===== src/rtl/score_keeper.sv =====
// Score engine for the spaceship game: hit/miss/game-over pulses in,
// saturating score, streak bonus and high score out to the 7-seg decoder.
module score_keeper #(
  parameter int SCORE_W      = 9,
  parameter int MAX_SCORE    = 511,
  parameter int HIT_POINTS   = 5,
  parameter int MISS_PENALTY = 2,
  parameter int BONUS_EVERY  = 8,
  parameter int BONUS_POINTS = 10
) (
  input  logic               clk,
  input  logic               rst,
  input  logic               start,
  input  logic               hit,
  input  logic               miss,
  input  logic               game_over,
  input  logic               show_high,
  output logic [SCORE_W-1:0] number,
  output logic [SCORE_W-1:0] score,
  output logic [SCORE_W-1:0] high_score,
  output logic [3:0]         streak,
  output logic               running,
  output logic               new_high
);

  localparam int SW2 = SCORE_W + 2;
  localparam logic [SCORE_W-1:0] PEN  = SCORE_W'(MISS_PENALTY);
  localparam logic [SCORE_W-1:0] MAXV = SCORE_W'(MAX_SCORE);
  localparam logic [SW2-1:0] MAXW = SW2'(MAX_SCORE);
  localparam logic [SW2-1:0] HITW = SW2'(HIT_POINTS);
  localparam logic [SW2-1:0] BONW = SW2'(BONUS_POINTS);
  localparam logic [4:0]     BEV  = 5'(BONUS_EVERY);

  typedef enum logic [1:0] {
    IDLE,
    PLAY,
    COMMIT,
    OVER
  } state_t;

  state_t             state;
  state_t             state_n;
  logic [SCORE_W-1:0] score_n;
  logic [3:0]         streak_n;
  logic [4:0]         streak_inc;
  logic               bonus;
  logic [SW2-1:0]     sum;

  assign streak_inc = {1'b0, streak} + 5'd1;
  assign bonus      = (streak_inc == BEV);
  // Two spare bits keep score + hit + bonus from wrapping before saturation
  assign sum        = SW2'(score) + HITW + (bonus ? BONW : '0);
  assign running    = (state == PLAY);

  always_comb begin
    state_n  = state;
    score_n  = score;
    streak_n = streak;
    unique case (state)
      IDLE, OVER: begin
        if (start) begin
          state_n  = PLAY;
          score_n  = '0;
          streak_n = '0;
        end
      end
      PLAY: begin
        if (miss) begin
          score_n  = (score < PEN) ? '0 : score - PEN;
          streak_n = '0;
        end else if (hit) begin
          score_n  = (sum > MAXW) ? MAXV : sum[SCORE_W-1:0];
          streak_n = bonus ? 4'd0 : streak_inc[3:0];
        end
        if (game_over) state_n = COMMIT;
      end
      COMMIT: state_n = OVER;
      default: state_n = IDLE;
    endcase
  end

  always_ff @(posedge clk or posedge rst) begin
    if (rst) begin
      state      <= IDLE;
      score      <= '0;
      streak     <= '0;
      high_score <= '0;
      new_high   <= 1'b0;
      number     <= '0;
    end else begin
      state    <= state_n;
      score    <= score_n;
      streak   <= streak_n;
      new_high <= 1'b0;
      if (state == COMMIT && score > high_score) begin
        high_score <= score;
        new_high   <= 1'b1;
      end
      number <= (state != PLAY && show_high) ? high_score : score;
    end
  end

endmodule


===== config.mk =====
export PLATFORM = ihp-sg13g2
export DESIGN_NAME = score_keeper
export DESIGN_NICKNAME = d
export VERILOG_FILES = /design/src/rtl/score_keeper.sv
export SDC_FILE = /design/constraint.sdc
export NUM_CORES = 1
export LEC_CHECK = 0
export BUFFER_PORTS_ARGS = -buffer_cell sg13g2_buf_4
export CORE_UTILIZATION = 55
export CTS_BUF_LIST = sg13g2_buf_8
export DETAILED_ROUTE_END_ITERATION = 6
export GPL_TIMING_DRIVEN = 0
export PLACE_DENSITY = 0.86
export SLEW_MARGIN = 10
export SYNTH_ARGS = -nofsm -noshare
export SYNTH_HDL_FRONTEND = slang
export SYNTH_SLANG_ARGS = --single-unit

===== constraint.sdc =====
create_clock -name clk -period 1.3 [get_ports clk]
set_input_delay 0 -clock clk [delete_from_list [all_inputs] [get_ports clk]]
set_output_delay 0 -clock clk [all_outputs]
set_load 0.02 [all_outputs]

# Word-level counts from Yosys, hierarchy flattened
# Cells that the tools add are included.
# word_totals
elab_cells,45
output_inout_bits,33
regBits,34
inputBits,7
# classes
n_mux,17
n_addsub,4
eq_ne,8
n_lt_le_gt_ge,3
n_reduce_logical,7
# ops
operator,count
$mux 9,6
$mux 4,5
$pmux 9 s2,1
$add 10x4->11,1
$gt 11x9->1 const B,1
$add 9x3->10 const B,1
$gt 9x9->1,1
$lt 9x2->1 const B,1
$sub 9x2->9 const B,1
$pmux 4 s2,1
$pmux 2 s3,1
$add 4x1->5 const B,1
$eq 5x4->1 const B,1
$eq 2x2->1 const B,2
$mux 2,2
$ne 2x2->1 const B,2
$ne 3x3->1 const B,1
$reduce_and 3->1,1
$eq 2x1->1 const B,1
$logic_and 1x1->1,2
$logic_not 2->1,1
$ne 2x1->1 const B,1
$reduce_and 2->1,1
$reduce_bool 2->1,1
2 further kinds,2

# Longest topological paths before layout
# Gate-level depths: netlist of run 1.
# logic_depth
ltp_word,9
depth_mapped,8

# Worst setup path after synthesis of run 1
# No wires, ideal clock.
# synth_path
kind,register to register
start,register score[0]
end,register score[2]
path_slack_ns,0.109
path_stages_with_launch,8
setup_time_ns,0.120
t_required_ns,1.180
arrival_time_ns,1.071
period_less_slack_ns,1.191
path_cell_list,dfrbpq_1 > buf_8 > nor3_1 > nor3_1 > a22oi_1 > or2_2 > a221oi_1 > nor2b_1
# synth_via
elab_chain_len,7
# synth_rtl
element,line_no,text
start: declaration,19,"output logic [SCORE_W-1:0] score,"
start signal: assignment,92,score <= score_n;
$add 9x3->10,52,assign sum = SW2'(score) + HITW + (bonus ? BONW : '0);
$add 10x4->11,52,
$gt 11x9->1,72,score_n = (sum > MAXW) ? MAXV : sum[SCORE_W-1:0];
$mux 9,72,
$mux 9,71,end else if (hit) begin
$mux 9 *,68,if (miss) begin
$pmux 9 s2 *,59,unique case (state)
# Mark *: on every way between the ends. The rest lies on a longest branch, timed or not. The select of a mux whose other input is x is not followed.
# A chain may end at the register's enable or synchronous reset.

# Worst setup path after layout of run 1
# layout_path
start,register score[0]
end,register score[1]
# Same word-level chain as after synthesis.

==> results.py, run 1 <==
metrics = {
    "sta": {
        "finClkSkew_ps": 5.96,
        "finalHoldViolCount": 0,
        "fmax_ghz": 0.767,
        "period_share_pct": 100,
        "slew_violations": 0,
        "drv_fanout": 0,
        "worst_hold_slack_ps": 27.6,
        "slew-limit-headroom_pct": 89.3,
        "worst_slew_pin_slew_ps": 268,
        "min_period_ps": 1300,
        "setup_viol": 1,
        "fin_setup_tns_ps": -3.10,
        "layout_setup_ws_ps": -3.10,
    },
    "global_route": {
        "grt_usage_pct": 7.59,
        "grt-ovfl-total": 0,
        "grt_first_pass_wirelength_um": 10800,
        "antenna_found_initial": 0,
        "grt_pass1_vias": 1746,
        "grt_max_degree": 9,
    },
    "synth": {
        "ys_warn_count": 1,
        "synth-seq-area-share_pct": 47.6,
        "synthCells": 211,
        "synth_area_per_cell_um2": 16.6,
        "synth_nets": 218,
        "synth.area.top_cells": "dfrbpq_1 48%, mux2_1 7.8%, o21ai_1 5.7%",
        "synth-main-ff-cell": "dfrbpq_1",
        "ys_types": 33,
        "synth_top_area_cell": "dfrbpq_1",
        "netlist_area_um2": 3500,
        "synth_top_area_share_pct": 47.6,
        "ys_seq_elements": 34,
    },
    "power_and_ir_drop": {
        "intPower_w": 0.00352,
        "power_switching_w": 0.00166,
        "ir_drop_mv": 10.5,
        "p_seq_share_pct": 41.5,
        "sw_frac_of_total_pct": 32.0,
        "power_density_nw_per_um2": 1100,
        "power.total_w": 0.00518,
        "p_leak_nw": 122,
        "combPwrFrac_pct": 42.4,
        "clkPwrFrac_pct": 16.1,
    },
    "worst_setup_path": {
        "arrival_ps": 1340,
        "worstSetupEndpointType": "flop",
        "reg2reg_to": "score[1]",
        "worst-r2r-setup-slack_ps": -3,
        "max_stage_delay_ps": 190,
        "cp_slowest_cell": "dfrbpq_2",
        "reg2reg_depth": 10,
        "path_max_fanout": 8,
        "critPathKind": "flop to flop",
        "critPathRequiredTime_ps": 1330,
        "crit_chain": "buf_8 > buf_8 > nor3_2 > nor3_2 > a22oi_1 > buf_2 > buf_1 > nor2_2 > o21ai_1 > nand2_1",
        "startpoint_type": "flop",
        "r2r_start": "score[0]",
    },
    "detailed_routing": {
        "routedWlPerCell_um": 25.4,
        "drc": 0,
        "routed_via_density": 6.16,
        "vias": 1829,
        "drt_iter0_markers": 135,
        "metal2_length_um": 4220,
        "wl_metal3_um": 2960,
        "maxUsedRoutingLayer": "Metal5",
        "wirelength_um": 7540,
        "antenna_left": 0,
        "first_pass_iters": 4,
        "wl_metal4_um": 340,
    },
    "cts": {
        "insertion_delay_ps": 170,
        "clk_pin_slew_ps": 30,
        "cts_buffers": 9,
        "cts_root_buffer": "buf_8",
        "cts_tree": "built",
        "cts_max_level": 3,
        "clock_path_buffers": 2,
        "cts.sinks": 34,
    },
    "floorplanning": {
        "tap_cells": 0,
        "die_y_um": 115,
        "core_um2": 5990,
        "fp.dieW_um": 115,
        "die_area_um2": 13200,
        "rows": 20,
        "start_util_pct": 58.5,
        "ios": 40,
    },
    "placed_design": {
        "io_buffer_count": 39,
        "dpl_worst_slack_ps": -262,
        "hpwl_um": 5030,
        "globalplace.congestion": 0.473,
    },
    "layout": {
        "final_util_pct": 78.5,
        "antenna_cells": 0,
        "final_common_cell": "buf_4",
        "nFillCells": 240,
        "multi_input_area_um2": 1690,
        "seqCellArea_um2": 1670,
        "layout-drive-gt1-share_pct": 29.6,
        "mostFrequentLayoutCells": "42 x buf_4, 31 x dfrbpq_1, 26 x buf_1, 22 x o21ai_1, 17 x nand2_1",
        "fin_nets": 300,
        "area_growth_pct": 34.4,
    },
    "hold_path": {
        "whs_path_depth": 3,
        "worstHoldStart": "game_over",
        "hp-class": "primary input to flop",
        "hold_path_end": "state[1]",
    },
    "job": {
        "maxCapViolCount": 0,
    },
    "outcome": {
        "status": "finished with violations",
        "violations": "setup timing",
    },
}
==> power by group through the flow <==
stage	Sequential (W)	Clock (W)	Combinational, W
after floorplan	0.00225	0	0.00109
after global placement	0.00210	0	0.00186
after detailed placement	0.00211	0	0.00196
after CTS	0.00211	0.000828	0.00204
after global routing	0.00219	0.000892	0.00236
final	0.00215	0.000831	0.00220
==> synth_stat cells (2+ instances only) <==
cell	number
buf_8	2
buf_1	5
a21o_1	5
nand3_1	4
buf_2	3
nor3_1	6
nor2b_1	8
xor2_1	2
nand2b_1	9
and2_1	3
or2_1	3
inv_1	13
a22oi_1	6
nand4_1	4
nor4_2	2
nor2_1	14
nand2_2	2
xnor2_1	5
mux2_1	15
a221oi_1	6
o21ai_1	22
dfrbpq_1	34
nand2_1	17
a21oi_1	11
a21oi_2	2
==> layout make-up <==
cell class / count / share of cell area (%)
plain buffers: 4 / 1.00
clock buffers: 9 / 4.51
clock inverters: 6 / 0.694
inverters: 13 / 1.62
multi-input cells: 154 / 36.0
flip-flops and latches: 34 / 35.5
repair buffers: 77 / 20.6
==> critical path, delay by kind of cell (launching register included) <==
family,cells,cell delay [ps]
compound gates,2,250
buf+inv,4,360
flops,1,190
simple gates,4,370
==> through the flow <==
| stage | instances | area, um2 |
|---|---|---|
| floorplan | 211 | 3500 |
| global placement | 250 | 4070 |
| detailed placement | 265 | 4170 |
| CTS | 287 | 4530 |
| global route | 297 | 4700 |
| finish | 297 | 4700 |
==> state kept, by name (all words and copies together), names as in the netlist <==
register,count
number,9
new_high,1
score,9
state,2
high_score,9
streak,4
==> logic make-up (layout without fill, tap and decap cells) <==
kind of cell | after synthesis | after routing | synth area share, %
AO/OA/AOI/OAI | 52 | 52 | 15.5
XOR/XNOR | 7 | 7 | 2.90
buffers and inverters | 23 | 109 | 5.18
flip-flops | 34 | 34 | 47.6
multiplexers | 15 | 15 | 7.78
AND/OR/NAND/NOR | 80 | 80 | 21.0
==> timing repair <==
item / in CTS / in global routing
hold buffers: 0 / 0
pin swaps: 3 / 14
setup buffers: 8 / 15
setup endpoints to repair: 22 / 21
resized for setup: 11 / 27
==> how the worst max path moves through the flow <==
| stage | from | end | slack [ps] | cells after the start |
|---|---|---|---|---|
| 5_1_grt | score[3] | score[7] | -50 | 6 |
| 6_report | score[0] | score[1] | -3 | 10 |
| 3_5_place_dp | state[0] | score[2] | -260 | 9 |
| 2_1_floorplan | score[0] | score[2] | 110 | 7 |
| 4_1_cts | state[0] | score[2] | 8 | 9 |
| 3_3_place_gp | state[0] | score[2] | -10 | 7 |
==> layer usage <==
metal | up-vias | global-route usage (%)
Metal2 | 836 | 20.0
Metal4 | 2 | 0
Metal3 | 57 | 11.4
Metal5 | - | 0
Metal1 | 934 | -
No activity file was read; power rests on OpenSTA's default activity.
==> inputs of run 2 (changes only) <==
--- a/config.mk
+++ b/config.mk
@@ -10,7 +10,7 @@
 export CTS_BUF_LIST = sg13g2_buf_8
 export DETAILED_ROUTE_END_ITERATION = 6
 export GPL_TIMING_DRIVEN = 0
-export PLACE_DENSITY = 0.86
+export PLACE_DENSITY = 0.8
 export SLEW_MARGIN = 10
 export SYNTH_ARGS = -nofsm -noshare
 export SYNTH_HDL_FRONTEND = slang
==> run 2 against run 1 <==
Net effect: the run now ends clean; count of clock-buffer cells in the layout did not move; critical path depth fell by 4; wire length shrank 4.2%; largest cell class unchanged; largest power group unchanged.
==> results.py, run 2 (synthesis results as in run 1) <==
metrics = {
    "global_route": {
        "antenna_found_initial": 0,
        "grt_usage_pct": 7.94,
        "grt-ovfl-total": 0,
        "grt_max_degree": 9,
        "grt_first_pass_wirelength_um": 11400,
        "grt_pass1_vias": 1748,
    },
    "layout": {
        "nFillCells": 248,
        "fin_nets": 300,
        "final_area_um2": 4730,
        "layout-drive-gt1-share_pct": 32.0,
        "area_growth_pct": 35.3,
        "instances_no_fill": 297,
        "final_common_cell": "buf_4",
        "mostFrequentLayoutCells": "43 x buf_4, 28 x dfrbpq_1, 24 x buf_1, 22 x o21ai_1",
        "antenna_cells": 0,
        "reg_top3": "high_score x9, number x9, score x9",
    },
    "sta": {
        "worst_hold_slack_ps": 27.3,
        "fmax_ghz": 0.788,
        "fin_setup_tns_ps": 0,
        "period_share_pct": 97.6,
        "rsz0062_at_grt": "yes",
        "worst_slew_pin_slew_ps": 226,
        "drv_fanout": 0,
        "min_period_ps": 1270,
        "setup_viol": 0,
        "finalHoldViolCount": 0,
        "finClkSkew_ps": 2.77,
        "slew_violations": 0,
        "slew-limit-headroom_pct": 91.0,
    },
    "worst_setup_path": {
        "crit_chain": "nand2b_2 > o21ai_1 > a22oi_1 > or2_2 > a221oi_1 > nor2b_1",
        "critPathKind": "flop to flop",
        "critPathRequiredTime_ps": 1350,
        "arrival_ps": 1320,
        "path_max_fanout": 4,
        "worstSetupEndpointType": "flop",
        "crit_cells": 6,
        "cp_slowest_cell": "o21ai_1",
        "r2r_start": "streak[3]",
        "max_stage_delay_ps": 200,
        "startpoint_type": "flop",
        "worst-r2r-setup-slack_ps": 30,
        "critical_path_buf_inv_count": 0,
        "reg2reg_to": "score[2]",
        "reg2reg_depth": 6,
        "path_delay_family": "compound AO/OA/AOI/OAI gates",
    },
    "placed_design": {
        "io_buffer_count": 39,
        "dp_cells": 266,
        "hpwl_um": 5100,
        "globalplace.congestion": 0.470,
        "place_area_um2": 4180,
    },
    "hold_path": {
        "hp-class": "primary input to flop",
        "hold_path_end": "state[1]",
        "whs_path_depth": 3,
        "worstHoldStart": "game_over",
    },
    "job": {
        "maxCapViolCount": 0,
    },
    "cts": {
        "cts_hold_buf": 0,
        "cts_root_buffer": "buf_8",
        "insertion_delay_ps": 170,
        "cts.sinks": 34,
        "cts_max_level": 3,
        "clk_pin_slew_ps": 30,
        "clock_path_buffers": 2,
        "cts_buffers": 9,
        "cts_tree": "built",
    },
    "floorplanning": {
        "start_util_pct": 58.5,
        "tap_cells": 0,
        "rows": 20,
        "die_y_um": 115,
        "ios": 40,
        "fp.dieW_um": 115,
        "die_area_um2": 13200,
        "core_um2": 5990,
    },
    "detailed_routing": {
        "routedWlPerCell_um": 24.3,
        "antenna_left": 0,
        "routed_via_density": 6.09,
        "drc": 0,
        "first_pass_iters": 4,
        "wirelength_um": 7220,
        "drt_iter0_markers": 156,
        "vias": 1810,
    },
    "power_and_ir_drop": {
        "p_leak_nw": 119,
        "power_density_nw_per_um2": 1100,
        "ir_drop_mv": 6.06,
    },
    "outcome": {
        "status": "completed",
    },
}
-- run 2: cell count changes in the layout (fill, tap and decap cells not counted), moves of 2 or more --
cell / delta
and2_2: +2
buf_1: -2
and2_1: -2
dfrbpq_1: -3
dfrbpq_2: +3
-- run 2: final cells by class --
| type | count | area, um2 | share of cell area [%] |
|---|---|---|---|
| repair buffers | 73 | 945 | 20.0 |
| multi-input cells | 154 | 1690 | 35.8 |
| clock buffers | 9 | 212 | 4.48 |
| inverters | 13 | 76.2 | 1.61 |
| clock inverters | 6 | 32.7 | 0.690 |
| flip-flops and latches | 34 | 1680 | 35.4 |
| plain buffers | 8 | 96.2 | 2.03 |
-- run 2: worst max-delay path by stage --
stage,slack [ps],to,from
2_1_floorplan,110,score[2],score[0]
3_3_place_gp,-20,score[2],state[0]
3_5_place_dp,-260,score[2],state[0]
4_1_cts,10,high_score[0],score[6]
5_1_grt,-50,score[2],score[1]
6_report,30,score[2],streak[3]
-- run 2: power breakdown --
part	switching, W	internal, W
sequential	0.000197	0.00192
combinational	0.00112	0.00113
clock	0.000298	0.000521
total	0.00162	0.00358
-- run 2: routing by layer --
metal | up-vias | wire (um) | global-route usage [%]
Metal4 | 0 | 255 | 0.147
Metal1 | 937 | - | -
Metal3 | 51 | 3070 | 12.1
Metal2 | 822 | 3890 | 20.6
Metal5 | - | 0 | 0
-- run 2: per-stage QoR --
stage          setup WS [ps]  util, %  power, W
2_1_floorplan            109        -   0.00334
3_3_place_gp           -20.4     67.9   0.00398
3_5_place_dp            -262     69.8   0.00407
4_1_cts                 10.3     75.6   0.00499
5_1_grt                -47.2     79.1   0.00550
6_report                30.9     79.1   0.00519
-- run 2: repair_timing --
item,CTS,global route
resized for setup,10,31
pin swaps,3,13
endpoints found under the setup margin,22,24
setup buffers,8,10
-- run 2: worst reg2reg max path, stage delays in order, from the launching register on --
cell and delay [ps]:
dfrbpq_2 190, nand2b_2 140, o21ai_1 200, a22oi_1 160
or2_2 180, a221oi_1 160, nor2b_1 120
==> inputs of run 3 (changes only) <==
--- a/config.mk
+++ b/config.mk
@@ -11,6 +11,7 @@
 export DETAILED_ROUTE_END_ITERATION = 6
 export GPL_TIMING_DRIVEN = 0
 export PLACE_DENSITY = 0.8
+export RECOVER_POWER = 100
 export SLEW_MARGIN = 10
 export SYNTH_ARGS = -nofsm -noshare
 export SYNTH_HDL_FRONTEND = slang
==> run 3 against run 2 <==
Net effect: clock skew barely moved; global-route usage did not move; register-to-register slack about the same; count of clock-buffer cells in the layout is the same; via count decreased by 0.11%; wire length is 0.83% higher; die area stayed put; critical path depth did not move; setup slack is essentially flat; power is 2.9% lower.
==> results.py, run 3 (synthesis results as in run 1) <==
metrics = {
    "outcome": {
        "status": "completed",
    },
    "layout": {
        "antenna_cells": 0,
        "seqCellArea_um2": 1680,
        "layout-drive-gt1-share_pct": 24.6,
        "mostFrequentLayoutCells": "45 x buf_1, 28 x dfrbpq_1, 22 x o21ai_1, 21 x buf_4",
        "multi_input_area_um2": 1690,
        "fin_nets": 300,
        "nFillCells": 265,
        "reg_top3": "high_score x9, number x9, score x9",
        "area_growth_pct": 30.9,
        "final_area_um2": 4580,
        "final_common_cell": "buf_1",
    },
    "worst_setup_path": {
        "path_max_fanout": 4,
        "reg2reg_depth": 6,
        "max_stage_delay_ps": 200,
        "path_delay_family": "compound AO/OA/AOI/OAI gates",
        "startpoint_type": "flop",
        "reg2reg_to": "score[2]",
        "arrival_ps": 1320,
        "critPathRequiredTime_ps": 1350,
        "critPathKind": "flop to flop",
        "critical_path_buf_inv_count": 0,
        "worst-r2r-setup-slack_ps": 30,
        "worstSetupEndpointType": "flop",
        "r2r_start": "streak[3]",
        "crit_cells": 6,
        "cp_slowest_cell": "o21ai_1",
        "crit_chain": "nand2b_2 > o21ai_1 > a22oi_1 > or2_2 > a221oi_1 > nor2b_1",
    },
    "cts": {
        "cts_root_buffer": "buf_8",
        "cts.sinks": 34,
        "cts_max_level": 3,
        "clock_path_buffers": 2,
        "cts_tree": "built",
        "insertion_delay_ps": 170,
        "cts_buffers": 9,
        "cts_hold_buf": 0,
        "clk_pin_slew_ps": 30,
    },
    "job": {
        "maxCapViolCount": 0,
    },
    "power_and_ir_drop": {
        "ir_drop_mv": 6.04,
        "p_leak_nw": 122,
        "power_density_nw_per_um2": 1100,
        "power.total_w": 0.00505,
    },
    "detailed_routing": {
        "routed_via_density": 6.09,
        "drc": 0,
        "antenna_left": 0,
        "vias": 1808,
        "first_pass_iters": 4,
        "wirelength_um": 7280,
        "routedWlPerCell_um": 24.5,
        "drt_iter0_markers": 108,
    },
    "global_route": {
        "grt_first_pass_wirelength_um": 11400,
        "antenna_found_initial": 0,
        "grt_pass1_vias": 1748,
        "grt-ovfl-total": 0,
        "grt_max_degree": 9,
        "grt_usage_pct": 7.94,
    },
    "sta": {
        "finClkSkew_ps": 2.57,
        "rsz0062_at_grt": "yes",
        "setup_viol": 0,
        "period_share_pct": 97.6,
        "worst_slew_pin_slew_ps": 227,
        "finalHoldViolCount": 0,
        "slew-limit-headroom_pct": 90.9,
        "min_period_ps": 1270,
        "slew_violations": 0,
        "fmax_ghz": 0.788,
        "fin_setup_tns_ps": 0,
        "drv_fanout": 0,
    },
    "placed_design": {
        "globalplace.congestion": 0.470,
        "io_buffer_count": 39,
        "hpwl_um": 5100,
        "place_area_um2": 4180,
    },
    "floorplanning": {
        "tap_cells": 0,
        "die_area_um2": 13200,
        "fp.dieW_um": 115,
        "rows": 20,
        "ios": 40,
        "core_um2": 5990,
        "start_util_pct": 58.5,
        "die_y_um": 115,
    },
    "hold_path": {
        "hp-class": "primary input to flop",
        "worstHoldStart": "game_over",
        "hold_path_end": "state[1]",
        "whs_path_depth": 3,
    },
}
## run 3: cell type report
cell class	instances	share of cell area, %
multi-input combinational	154	37.0
clock buffer	9	4.63
buffer	8	2.10
sequential	34	36.6
inverter	13	1.66
clock inverter	6	0.713
timing repair buffer	73	17.3
## run 3: worst min-delay path: stages
cell and delay (ps):
buf_4 60, nand2_1 50, a21oi_1 60
## run 3: stage by stage
step	cells	setup WS (ps)	hold WS [ps]	utilization, %
finish	297	31.3	27.5	76.5
global route	297	-47.2	29.8	76.5
CTS	288	10.3	18.6	75.6
detailed placement	266	-262	199	69.8
global placement	250	-20.4	190	67.9
floorplan	211	109	125	-
## run 3: timing repair
action | in CTS | in global routing
cloned | 0 | 0
resized for setup | 10 | 31
setup endpoints to repair | 22 | 24
setup buffers | 8 | 10
pin swaps | 3 | 13
## run 3: report_power, final
| group | total (W) | switching (W) | internal (W) |
|---|---|---|---|
| combinational | 0.00212 | 0.00113 | 0.000993 |
| clock | 0.000820 | 0.000299 | 0.000521 |
| sequential | 0.00211 | 0.000183 | 0.00192 |
| total | 0.00505 | 0.00161 | 0.00344 |
## run 3: metal layers
metal | share of wire [%] | up-vias | track usage [%] | wire length (um)
Metal2 | 54 | 810 | 20.6 | 3900
Metal5 | 0 | - | 0 | 0
Metal1 | - | 937 | - | -
Metal4 | 3.7 | 0 | 0.147 | 270
Metal3 | 43 | 61 | 12.1 | 3110
## run 3: worst max-delay path by stage
stage	start	endpoint	slack (ps)
3_5_place_dp	state[0]	score[2]	-260
2_1_floorplan	score[0]	score[2]	110
4_1_cts	score[6]	high_score[0]	10
6_report	streak[3]	score[2]	30
3_3_place_gp	state[0]	score[2]	-20
5_1_grt	score[1]	score[2]	-50
